File: config.mk
export PLATFORM = ihp-sg13g2
export DESIGN_NAME = fmap_snake_seq
export DESIGN_NICKNAME = d
export VERILOG_FILES = /design/src/rtl/fmap_snake_seq.sv
export SDC_FILE = /design/constraint.sdc
export NUM_CORES = 1
export LEC_CHECK = 0
export BUFFER_PORTS_ARGS = -buffer_cell sg13g2_buf_2
export CORE_UTILIZATION = 53
export DETAILED_ROUTE_END_ITERATION = 10
export GPL_ROUTABILITY_DRIVEN = 0
export HOLD_SLACK_MARGIN = 0.12
export PLACE_DENSITY = 0.89
export SLEW_MARGIN = 20
export SYNTH_ARGS = -nofsm -noshare
export SYNTH_HDL_FRONTEND = slang
export SYNTH_SLANG_ARGS = --single-unit
File: constraint.sdc
create_clock -name clk -period 3.2 [get_ports clk]
set_input_delay 0.16 -clock clk [delete_from_list [all_inputs] [get_ports clk]]
set_output_delay 0.16 -clock clk [all_outputs]
set_load 0.02 [all_outputs]
File: src/rtl/fmap_snake_seq.sv
// fmap_snake_seq
// Streams a ROWS x COLS feature map out of a memory in a snake-like order.
// HEAD walks rows 0 and 1 together, column by column. BODY then walks the
// remaining rows, with even rows scanned right-to-left and odd rows scanned
// left-to-right. Each memory word holds CH_IN 8-bit channels. The beat is
// zero-extended to LANES bytes on the output stream.
//
// Optional feature (macro SNAKE_PAD_EN): the walk covers a (ROWS+2)x(COLS+2)
// grid with a one-pixel zero border. Border positions emit zero beats and do
// not read memory.
//
// Ports:
//   clk        sole clock, rising edge
//   rst        asynchronous active-high reset (aborts a frame in progress)
//   start      one-cycle frame request (ignored while busy, except on done)
//   busy       frame in progress
//   done       one-cycle pulse after the final beat transfers
//   mem_rd     memory read strobe; mem_rdata is valid the following cycle
//   mem_addr   read address = row*COLS + col (0 when not reading)
//   mem_rdata  read data, CH_IN bytes, channel 0 in [7:0]
//   out_data   output beat, mem_rdata zero-extended to LANES bytes
//   out_valid  output beat available
//   out_ready  downstream accepts a beat when high together with out_valid
module fmap_snake_seq #(
  parameter int ROWS   = 128,
  parameter int COLS   = 128,
  parameter int CH_IN  = 4,
  parameter int LANES  = 32,
  parameter int ADDR_W = 14
) (
  input  logic                 clk,
  input  logic                 rst,
  input  logic                 start,
  output logic                 busy,
  output logic                 done,
  output logic                 mem_rd,
  output logic [ADDR_W-1:0]    mem_addr,
  input  logic [CH_IN*8-1:0]   mem_rdata,
  output logic [LANES*8-1:0]   out_data,
  output logic                 out_valid,
  input  logic                 out_ready
);

  // state | meaning
  // IDLE  | waiting for start
  // HEAD  | rows 0 and 1 interleaved, column by column
  // BODY  | rows 2..last: even rows right-to-left, odd rows left-to-right
  // DRAIN | every beat issued; waiting for read pipe and FIFO to empty

`ifdef SNAKE_PAD_EN
  localparam int GR = ROWS + 2;
  localparam int GC = COLS + 2;
`else
  localparam int GR = ROWS;
  localparam int GC = COLS;
`endif
  localparam int RW = (GR > 1) ? $clog2(GR) : 1;
  localparam int CW = (GC > 1) ? $clog2(GC) : 1;
  localparam int DW = CH_IN * 8;
  localparam int OW = LANES * 8;
  localparam logic [RW-1:0] ROW_LAST = RW'(GR - 1);
  localparam logic [CW-1:0] COL_LAST = CW'(GC - 1);

  typedef enum logic [1:0] {IDLE, HEAD, BODY, DRAIN} state_t;

  state_t            state, state_n;
  logic [RW-1:0]     row, row_n;
  logic [CW-1:0]     col, col_n;
  logic              inflight;
  logic [DW-1:0]     fifo_mem [2];
  logic              wr_ptr, rd_ptr;
  logic [1:0]        fifo_cnt;
  logic              fifo_empty;
  logic              issue;
  logic              xfer, push, pop;
  logic [DW-1:0]     in_data;
  logic [DW-1:0]     beat;
  logic [ADDR_W-1:0] lin_addr;

  // A slot is issued only if FIFO entries plus the read in flight leave room,
  // so every returning word always has a FIFO entry waiting for it.
  assign issue = ((state == HEAD) || (state == BODY)) &&
                 ((fifo_cnt + 2'(inflight)) < 2'd2);

`ifdef SNAKE_PAD_EN
  logic border;
  logic inflight_pad;

  assign border   = (row == '0) || (row == ROW_LAST) || (col == '0) || (col == COL_LAST);
  assign lin_addr = ADDR_W'((int'(row) - 1) * COLS + int'(col) - 1);
  assign mem_rd   = issue && !border;
  assign in_data  = inflight_pad ? '0 : mem_rdata;

  always_ff @(posedge clk or posedge rst) begin
    if (rst) inflight_pad <= 1'b0;
    else     inflight_pad <= issue && border;
  end
`else
  assign lin_addr = ADDR_W'(int'(row) * COLS + int'(col));
  assign mem_rd   = issue;
  assign in_data  = mem_rdata;
`endif

  assign mem_addr = mem_rd ? lin_addr : '0;

  // The word returning this cycle bypasses the FIFO when it is empty. This
  // keeps first out_valid two cycles after start with no extra latency.
  assign fifo_empty = (fifo_cnt == 2'd0);
  assign out_valid  = !fifo_empty || inflight;
  assign beat       = !fifo_empty ? fifo_mem[rd_ptr] : (inflight ? in_data : '0);
  assign out_data   = OW'(beat);
  assign xfer       = out_valid && out_ready;
  assign pop        = xfer && !fifo_empty;
  assign push       = inflight && !(xfer && fifo_empty);

  assign busy = (state != IDLE);
  assign done = (state == DRAIN) && fifo_empty && !inflight;

  always_ff @(posedge clk or posedge rst) begin
    if (rst) begin
      state <= IDLE;
      row   <= '0;
      col   <= '0;
    end else begin
      state <= state_n;
      row   <= row_n;
      col   <= col_n;
    end
  end

  always_comb begin
    state_n = state;
    row_n   = row;
    col_n   = col;
    case (state)
      IDLE: begin
        if (start) begin
          state_n = HEAD;
          row_n   = '0;
          col_n   = '0;
        end
      end
      HEAD: begin
        if (issue) begin
          if (row == '0) begin
            row_n = RW'(1);
          end else if (col == COL_LAST) begin
            if (GR == 2) begin
              state_n = DRAIN;
              row_n   = '0;
              col_n   = '0;
            end else begin
              // Row 2 is even, so BODY starts at the right-hand edge.
              state_n = BODY;
              row_n   = RW'(2);
              col_n   = COL_LAST;
            end
          end else begin
            row_n = '0;
            col_n = col + CW'(1);
          end
        end
      end
      BODY: begin
        if (issue) begin
          if ((!row[0] && (col == '0)) || (row[0] && (col == COL_LAST))) begin
            if (row == ROW_LAST) begin
              state_n = DRAIN;
              row_n   = '0;
              col_n   = '0;
            end else begin
              row_n = row + RW'(1);
              col_n = row[0] ? COL_LAST : '0;
            end
          end else begin
            col_n = row[0] ? (col + CW'(1)) : (col - CW'(1));
          end
        end
      end
      DRAIN: begin
        if (done) state_n = start ? HEAD : IDLE;
      end
      default: state_n = IDLE;
    endcase
  end

  always_ff @(posedge clk or posedge rst) begin
    if (rst) begin
      inflight    <= 1'b0;
      wr_ptr      <= 1'b0;
      rd_ptr      <= 1'b0;
      fifo_cnt    <= 2'd0;
      fifo_mem[0] <= '0;
      fifo_mem[1] <= '0;
    end else begin
      inflight <= issue;
      if (push) begin
        fifo_mem[wr_ptr] <= in_data;
        wr_ptr           <= ~wr_ptr;
      end
      if (pop) rd_ptr <= ~rd_ptr;
      fifo_cnt <= fifo_cnt + 2'(push) - 2'(pop);
    end
  end

endmodule

Word level (Yosys, flattened, before mapping)
Cells that the tools add are included.
{"block": "word_totals", "mem_bits_rw": 0, "n_memories": 0, "input_bits": 36, "register_bits": 85, "wordCells": 99, "latchBits": 0, "romBits": 0}
{"block": "classes", "add_sub_neg": 7, "order_cmp": 4, "div": 0, "reduce_logical": 26, "multipliers": 0, "n_mux": 36, "eq_ne": 13, "bitwise_logic": 4, "shifts": 0}
{"cell": "$mux W32", "count": 6}
{"cell": "$mux W7", "count": 13}
{"cell": "$bwmux W64", "count": 1}
{"cell": "$pmux W7 S3", "count": 2}
{"cell": "$demux W32 S1", "count": 1}
{"cell": "$mux W2", "count": 10}
{"cell": "$add A14 B7 Y14", "count": 1}
{"cell": "$add A7 B1 Y7 const B", "count": 2}
{"cell": "$eq A7 B7 Y1 const B", "count": 2}
{"cell": "$logic_not A7 Y1", "count": 2}
{"cell": "$mux W14", "count": 1}
{"cell": "$logic_and A1 B1 Y1", "count": 10}
{"cell": "$ne A2 B2 Y1 const B", "count": 5}
{"cell": "$reduce_and A5 Y1", "count": 2}
{"cell": "$pmux W2 S4", "count": 1}
{"cell": "$reduce_and A8 Y1", "count": 1}
{"cell": "$sub A7 B1 Y7 const B", "count": 1}
{"cell": "$ne A2 B1 Y1 const B", "count": 3}
{"cell": "$add A2 B1 Y2", "count": 2}
{"cell": "$eq A2 B2 Y1 const B", "count": 2}
{"cell": "$ge A2 B2 Y1 const B", "count": 2}
{"cell": "$logic_not A1 Y1", "count": 4}
{"cell": "$logic_not A2 Y1", "count": 2}
{"cell": "$not A1 Y2", "count": 2}
{"cell": "other kinds (9)", "count": 12}

Logic depth before layout (Yosys ltp)
Gate-level depths: netlist (run 1).
{"block": "depth", "word_depth": 9, "ltp_mapped": 9}

Worst setup path before layout (run 1)
OpenSTA, ideal clock, no wires.
{"block": "synth_path", "path_kind": "register to register", "start": "reg col[3]", "end": "reg col[5]", "path_stages_with_launch": 10, "synth_period_minus_slack_ps": 1230, "t_required_ps": 3081, "setup_slack_ps": 1970, "arrival_ps": 1111, "path_buffers": 3, "setup_time_ps": 119, "path_cell_list": "dfrbpq_1 buf_8 and4_1 buf_8 and2_1 buf_2 a21o_1 nor2_1 or4_1 a21o_1"}
{"block": "synth_via", "elab_chain_cells": 6, "elab_cells_between_ends": 14, "cone_classes": "add/sub: 2; eq/ne: 1; mux: 7; reduce/logical: 4"}
{"element": "from (decl)", "line_no": "68", "text": "logic [CW-1:0] col, col_n;"}
{"element": "from (signal assigned)", "line_no": "127", "text": "col <= col_n;"}
{"element": "parallel branches: the longest is 5 deep, another holds $sub A7 B1 Y7"}
{"element": "$pmux W7 S3 *", "line_no": "135", "text": "case (state)"}
Mark *: on every way between the ends. The select of a mux whose other input is x is not followed.
A chain may end at the register's enable or synchronous reset.

Worst setup path after layout (run 1)
{"block": "layout_path", "start": "reg inflight", "end": "out out_data[25]"}
{"block": "layout_via", "elab_chain_cells": 2}
{"element": "from (decl)", "line_no": "69", "text": "logic inflight;"}
{"element": "from (signal assigned)", "line_no": "196", "text": "inflight <= issue;"}
{"element": "$mux W32 (2 in series)", "line_no": "110", "text": "assign beat = !fifo_empty ? fifo_mem[rd_ptr] : (inflight ? in_data : '0);"}
{"element": "to (decl)", "line_no": "39", "text": "output logic [LANES*8-1:0] out_data,"}
Every way passes these cells.

==> results of run 1 <==
power by group through the flow:
| stage | Sequential [mW] | Combinational, mW | Clock [mW] |
|---|---|---|---|
| floorplan | 2.23 | 1.82 | 0 |
| global route | 2.34 | 2.50 | 1.15 |
| finish | 2.30 | 2.29 | 1.10 |
| detailed placement | 2.30 | 2.22 | 0 |
| global placement | 2.29 | 2.18 | 0 |
| CTS | 2.30 | 2.27 | 1.11 |
cells by family after synthesis:
kind of cell,count (synthesis)
xor+xnor,5
buf+inv,285
simple gates,162
mux,65
compound gates,122
other cells,1
flops,85
worst max-delay path, stage by stage (launching register included):
cell	delay, ns
dfrbpq_1	0.21
buf_1	0.20
buf_1	0.20
buf_1	0.18
buf_1	0.19
buf_1	0.19
nand3_1	0.11
o21ai_1	0.06
buf_2	0.13
metrics by stage:
stage	instances	hold slack [ns]	total power, mW	cell area, sq um
after floorplan	948	0.266	4.04	12000
after global placement	817	0.278	4.47	11000
after detailed placement	817	0.283	4.52	11000
after CTS	879	0.190	5.67	12300
after global routing	879	0.204	5.99	12300
final	879	0.189	5.70	12300
state kept, by name (all words and copies together) (netlist names):
register and flops:
fifo_mem 64, col 7, row 7, fifo_cnt 2, state 2, inflight 1
rd_ptr 1, wr_ptr 1
worst max-delay path by stage:
stage	end	start
after floorplan	col[0]	rst
after global placement	fifo_mem[46]	inflight
after detailed placement	col[1]	fifo_cnt[0]
after CTS	out_data[21]	inflight
after global routing	out_data[25]	inflight
final	out_data[25]	inflight
per-layer routing:
metal / GRT usage / wire, microns
Metal5: 0 / 0
Metal3: 0.137 / 9040
Metal4: 0.000890 / 551
Metal2: 0.257 / 13100
Yosys cell counts, types with 11 or more instances:
master | count | area share
o21ai_1 | 60 | 0.053
mux2_1 | 64 | 0.11
dfrbpq_1 | 85 | 0.40
nor2_1 | 23 | 0.016
nand3_1 | 43 | 0.038
buf_1 | 242 | 0.17
a21oi_1 | 48 | 0.042
buf_2 | 11 | 0.0096
buf_4 | 12 | 0.017
nor2b_1 | 37 | 0.032
inv_1 | 13 | 0.0068
and2_1 | 15 | 0.013
area by class of cell:
type	instances	share of cell area
sequential	85	0.338
clock inverter	11	0.00486
tie	224	0.132
multi-input combinational	354	0.318
clock buffer	17	0.0608
inverter	13	0.00574
timing repair buffer	175	0.141
what timing repair did:
item                                    in CTS  in global routing
endpoints found under the setup margin       0                  0
setup buffers                                0                  0
hold endpoints to repair                    66                  0
resized for setup                            0                  0
hold buffers                                34                  0
==> impl_metrics.tcl, run 1 <==
set metrics [dict create \
    status "complete, but fails checks" \
    violations "max-fanout violations" \
    netlist_area_sq_um 10400 \
    fin_crit_ns 1.91 \
    cts_root_buffer "buf_8" \
    start_util 0.547 \
    synth_comb_area_leader "buffers and inverters" \
    path_max_fanout 8 \
    grt_pass1_wl_microns 33300 \
    rsz0062_at_grt "false" \
    insertion_delay_ns 0.29 \
    layout.cells.most_common "tielo" \
    port_buffers 85 \
    antenna_found_initial 0 \
    cts_tree "done" \
    synth_flop_cell "dfrbpq_1" \
    post-place-ws_ns 1.48 \
    final_cell_mix "tielo, dfrbpq_1, buf_2" \
    overflow 0 \
    cp.required_ns 3.04 \
    min_period_over_period 0.598 \
    critPathKind "flip-flop to output pin" \
    hold_viol_final 0 \
    worstPathArrival_ns 1.75 \
    drive_above_1_share 0.123 \
    fp.dieW_microns 175 \
    syn_inst 725 \
    power_leakage_nw 496 \
    slew_violations 0 \
    die-height_microns 175 \
    diodes 0 \
    r2r-end "col[1]" \
    max_cap_viol_count 0 \
    fin_setup_tns_ns 0 \
    switchingPower_mw 1.83 \
    relSlewSlack 0.773 \
    synth_compound_area_frac 0.111 \
    synth_mux_area_frac 0.116 \
    multi_input_area_sq_um 3920 \
    cts_buffers 17 \
    ys_types 37 \
    seq_area_frac_synth 0.402 \
    seq_power_share 0.404 \
    grt_max_degree 17 \
    cts_sinks 85 \
    netSwitchingFraction 0.320 \
    r2r_start "fifo_cnt[0]" \
    ant_nets 0 \
    p_clk_frac 0.194 \
    drc 0 \
    h-tree-depth 4 \
    peakVddDrop_v 0.0135 \
    drtPass1Iterations 5 \
    reg2regPathDepth 8 \
    ys_seq_elements 85 \
    pin_count 310 \
    worst_slack_ns 1.29 \
    max_freq_mhz 522 \
    utilization 0.650 \
    synth-xor-area-share 0.00701 \
    drtIter0Drc 202 \
    vias_per_cell 5.11 \
    core-area_sq_um 18900 \
    p_per_area_nw_per_um2 462 \
    die-area_sq_um 30500 \
    end_kind "output pin" \
    clk_pin_slew_ns 0.03 \
    grt_pass1_vias 4612 \
    clock_skew_ns 0.0116 \
    taps 0 \
    yosys.area_share.simple 0.144 \
    ff2ff_setup_slack_ns 1.43 \
    n_fill_cell 927 \
    seqCellArea_sq_um 4160 \
    setup_viol 0 \
    dr_total_vias 4490 \
    nets 906 \
    tightestPinTransition_ns 0.570 \
    start_kind "flip-flop" \
    drt_wl_total_microns 22700 \
    syn_to_final_growth_pct 19.0 \
    dpl.hpwl_microns 17800 \
    yosys_warnings 1 \
    syn_avg_cell_area_sq_um 14.3 \
    p_comb_frac 0.403 \
    cts_buffer_depth 2 \
    p_int_mw 3.87 \
    post_drt_wl_per_cell_microns 25.8 \
    hold_class "primary input to asynchronous set/reset pin" \
    track_usage 0.0952 \
    drv_fanout 1 \
    rows 36 \
]
(Power assumes the default switching activity.)
==> inputs of run 2 (changes only) <==
CORE_UTILIZATION = 49   (was 53)
PLACE_DENSITY = 0.83   (was 0.89)
clock period = 1.9 ns   (was 3.2 ns; I/O delays follow)
==> run 2 against run 1 <==
The flow still finishes with violations (max-fanout violations). Clock-buffer cell count unchanged. Combinational power up 67%. Critical path depth unchanged. Die area up 6.5%. Sequential cell count unchanged. Setup slack worse by 1.1 ns. Total power up 68%. First-iteration DRC count up 17%. Via count down 3.1%. Global-route usage down 0.70 points. Clock skew down 0.0078 ns. Critical endpoint is now out_data[8]. Largest cell class unchanged. Largest power group unchanged.
==> impl_metrics.tcl, run 2 (synthesized netlist as in run 1, its figures left out) <==
set metrics [dict create \
    status "complete, but fails checks" \
    violations "max-fanout violations" \
    clk_pin_slew_ns 0.03 \
    h-tree-depth 4 \
    cts_buffer_depth 2 \
    regMostFlops "fifo_mem" \
    tightestPinTransition_ns 0.416 \
    worstPathArrival_ns 1.62 \
    die-height_microns 180 \
    rsz0062_at_grt "false" \
    fin_setup_tns_ns 0 \
    core-area_sq_um 20800 \
    p_int_mw 6.53 \
    drt-metal2-wl_microns 12800 \
    cts_setup_buffers 0 \
    critPathTopFamily "buffers and inverters" \
    post_drt_wl_per_cell_microns 25.1 \
    fp.dieW_microns 180 \
    overflow 0 \
    dr_total_vias 4350 \
    cp.required_ns 1.80 \
    cts_tree "done" \
    drc 0 \
    setup_viol 0 \
    drive_above_1_share 0.124 \
    seqCellArea_sq_um 4160 \
    insertion_delay_ns 0.29 \
    drt_wl_total_microns 22200 \
    critPathSlowestCell "buf_1" \
    seq_power_share 0.404 \
    utilization 0.593 \
    antenna_found_initial 0 \
    p_clk_frac 0.195 \
    dr_wl_metal3_microns 9120 \
    path_buf_inv 5 \
    max_freq_mhz 583 \
    dpl.hpwl_microns 17500 \
    dr_wl_metal4_microns 239 \
    vias_per_cell 4.93 \
    cpMostUsedCell "buf_1" \
    start_util 0.497 \
    end_kind "output pin" \
    pin_count 310 \
    cts_sinks 85 \
    relSlewSlack 0.834 \
    netSwitchingFraction 0.317 \
    diodes 0 \
    die-area_sq_um 32500 \
    hold_viol_final 0 \
    worstPathCellList "nor2_1, buf_1, buf_1, buf_1, buf_1, nand3_1, o21ai_1, buf_2" \
    p_comb_frac 0.401 \
    layout.cells.most_common "tielo" \
    syn_to_final_growth_pct 19.2 \
    clock_skew_ns 0.00376 \
    drv_fanout 1 \
    peakVddDrop_v 0.00778 \
    max_stage_delay_ns 0.19 \
    path_depth 8 \
    n_fill_cell 1059 \
    cts_root_buffer "buf_8" \
    final_cell_mix "tielo, buf_2, dfrbpq_1" \
    cts_buffers 17 \
    min_period_over_period 0.903 \
    port_buffers 85 \
    power_leakage_nw 618 \
    p_per_area_nw_per_um2 775 \
    reg2regPathDepth 8 \
    max_cap_viol_count 0 \
    grt_max_degree 17 \
    final_cell_area_sq_um 12300 \
    track_usage 0.0882 \
    hold_class "primary input to asynchronous set/reset pin" \
    worst_hold_slack_ns 0.183 \
    largest_reg_flops 64 \
    path_max_fanout 7 \
    taps 0 \
    grt_pass1_wl_microns 33100 \
    slew_violations 0 \
    switchingPower_mw 3.03 \
    multi_input_area_sq_um 3920 \
    drtPass1Iterations 4 \
    critPathKind "flip-flop to output pin" \
    nets 909 \
    rows 38 \
    place_area_sq_um 11000 \
    largestRegisters "fifo_mem: 64 flops, col: 7 flops, row: 7 flops" \
    fin_crit_ns 1.72 \
    start_kind "flip-flop" \
    power.total_mw 9.56 \
    grt_pass1_vias 4535 \
    ant_nets 0 \
    drtIter0Drc 237 \
]
[run 2: cell count changes in the layout (fill, tap and decap cells not counted), sizes merged]
cell	delta
buf	+3
[run 2: metrics by stage]
stage | std cells | worst slack [ns]
after floorplan | 948 | 0.126
after global placement | 820 | 0.405
after detailed placement | 820 | 0.367
after CTS | 882 | 0.197
after global routing | 882 | 0.0558
final | 882 | 0.183
[run 2: final cells by class]
class / count / share of cell area
repair buffers: 178 / 0.142
inverters: 13 / 0.00573
flip-flops and latches: 85 / 0.337
clock inverters: 11 / 0.00485
tie cells: 224 / 0.132
clock buffers: 17 / 0.0607
multi-input cells: 354 / 0.317
[run 2: metal layers]
layer,vias up,GRT usage,part of all wire
Metal2,1945,0.233,0.58
Metal3,58,0.131,0.41
Metal5,-,0,0
Metal4,0,0,0.011
Metal1,2347,-,-
[run 2: path summary, 6_finish.rpt]
check | start | end | slack [ns]
max | fifo_cnt[0] | out_data[8] | 0.18
min | rst | fifo_mem[61] | 0.18
max reg2reg | fifo_cnt[0] | row[0] | 0.38
min reg2reg | wr_ptr | wr_ptr | 0.29
max in group asynchronous | rst | fifo_mem[24] | 1.16
min in group clk | wr_ptr | wr_ptr | 0.29
[run 2: worst reg2reg max path, stage delays in order, from the launching register on]
cell and delay (ns):
dfrbpq_1 0.18, buf_1 0.14, a21o_1 0.17, a21oi_1 0.07
a221oi_1 0.38, buf_1 0.24, buf_1 0.12, nor2_1 0.04
a21oi_1 0.06
[run 2: repair_timing]
action                                 4_1_cts  5_1_grt
endpoints found under the hold margin       69        0
resized for setup                            0        0
hold buffers                                34        0
[run 2: power by group through the flow]
stage          registers (mW)  clock network (mW)  logic (mW)
2_1_floorplan            3.75                   0        3.06
3_3_place_gp             3.86                   0        3.70
3_5_place_dp             3.88                   0        3.75
4_1_cts                  3.86                1.90        3.82
5_1_grt                  3.93                1.97        4.19
6_report                 3.86                1.86        3.83
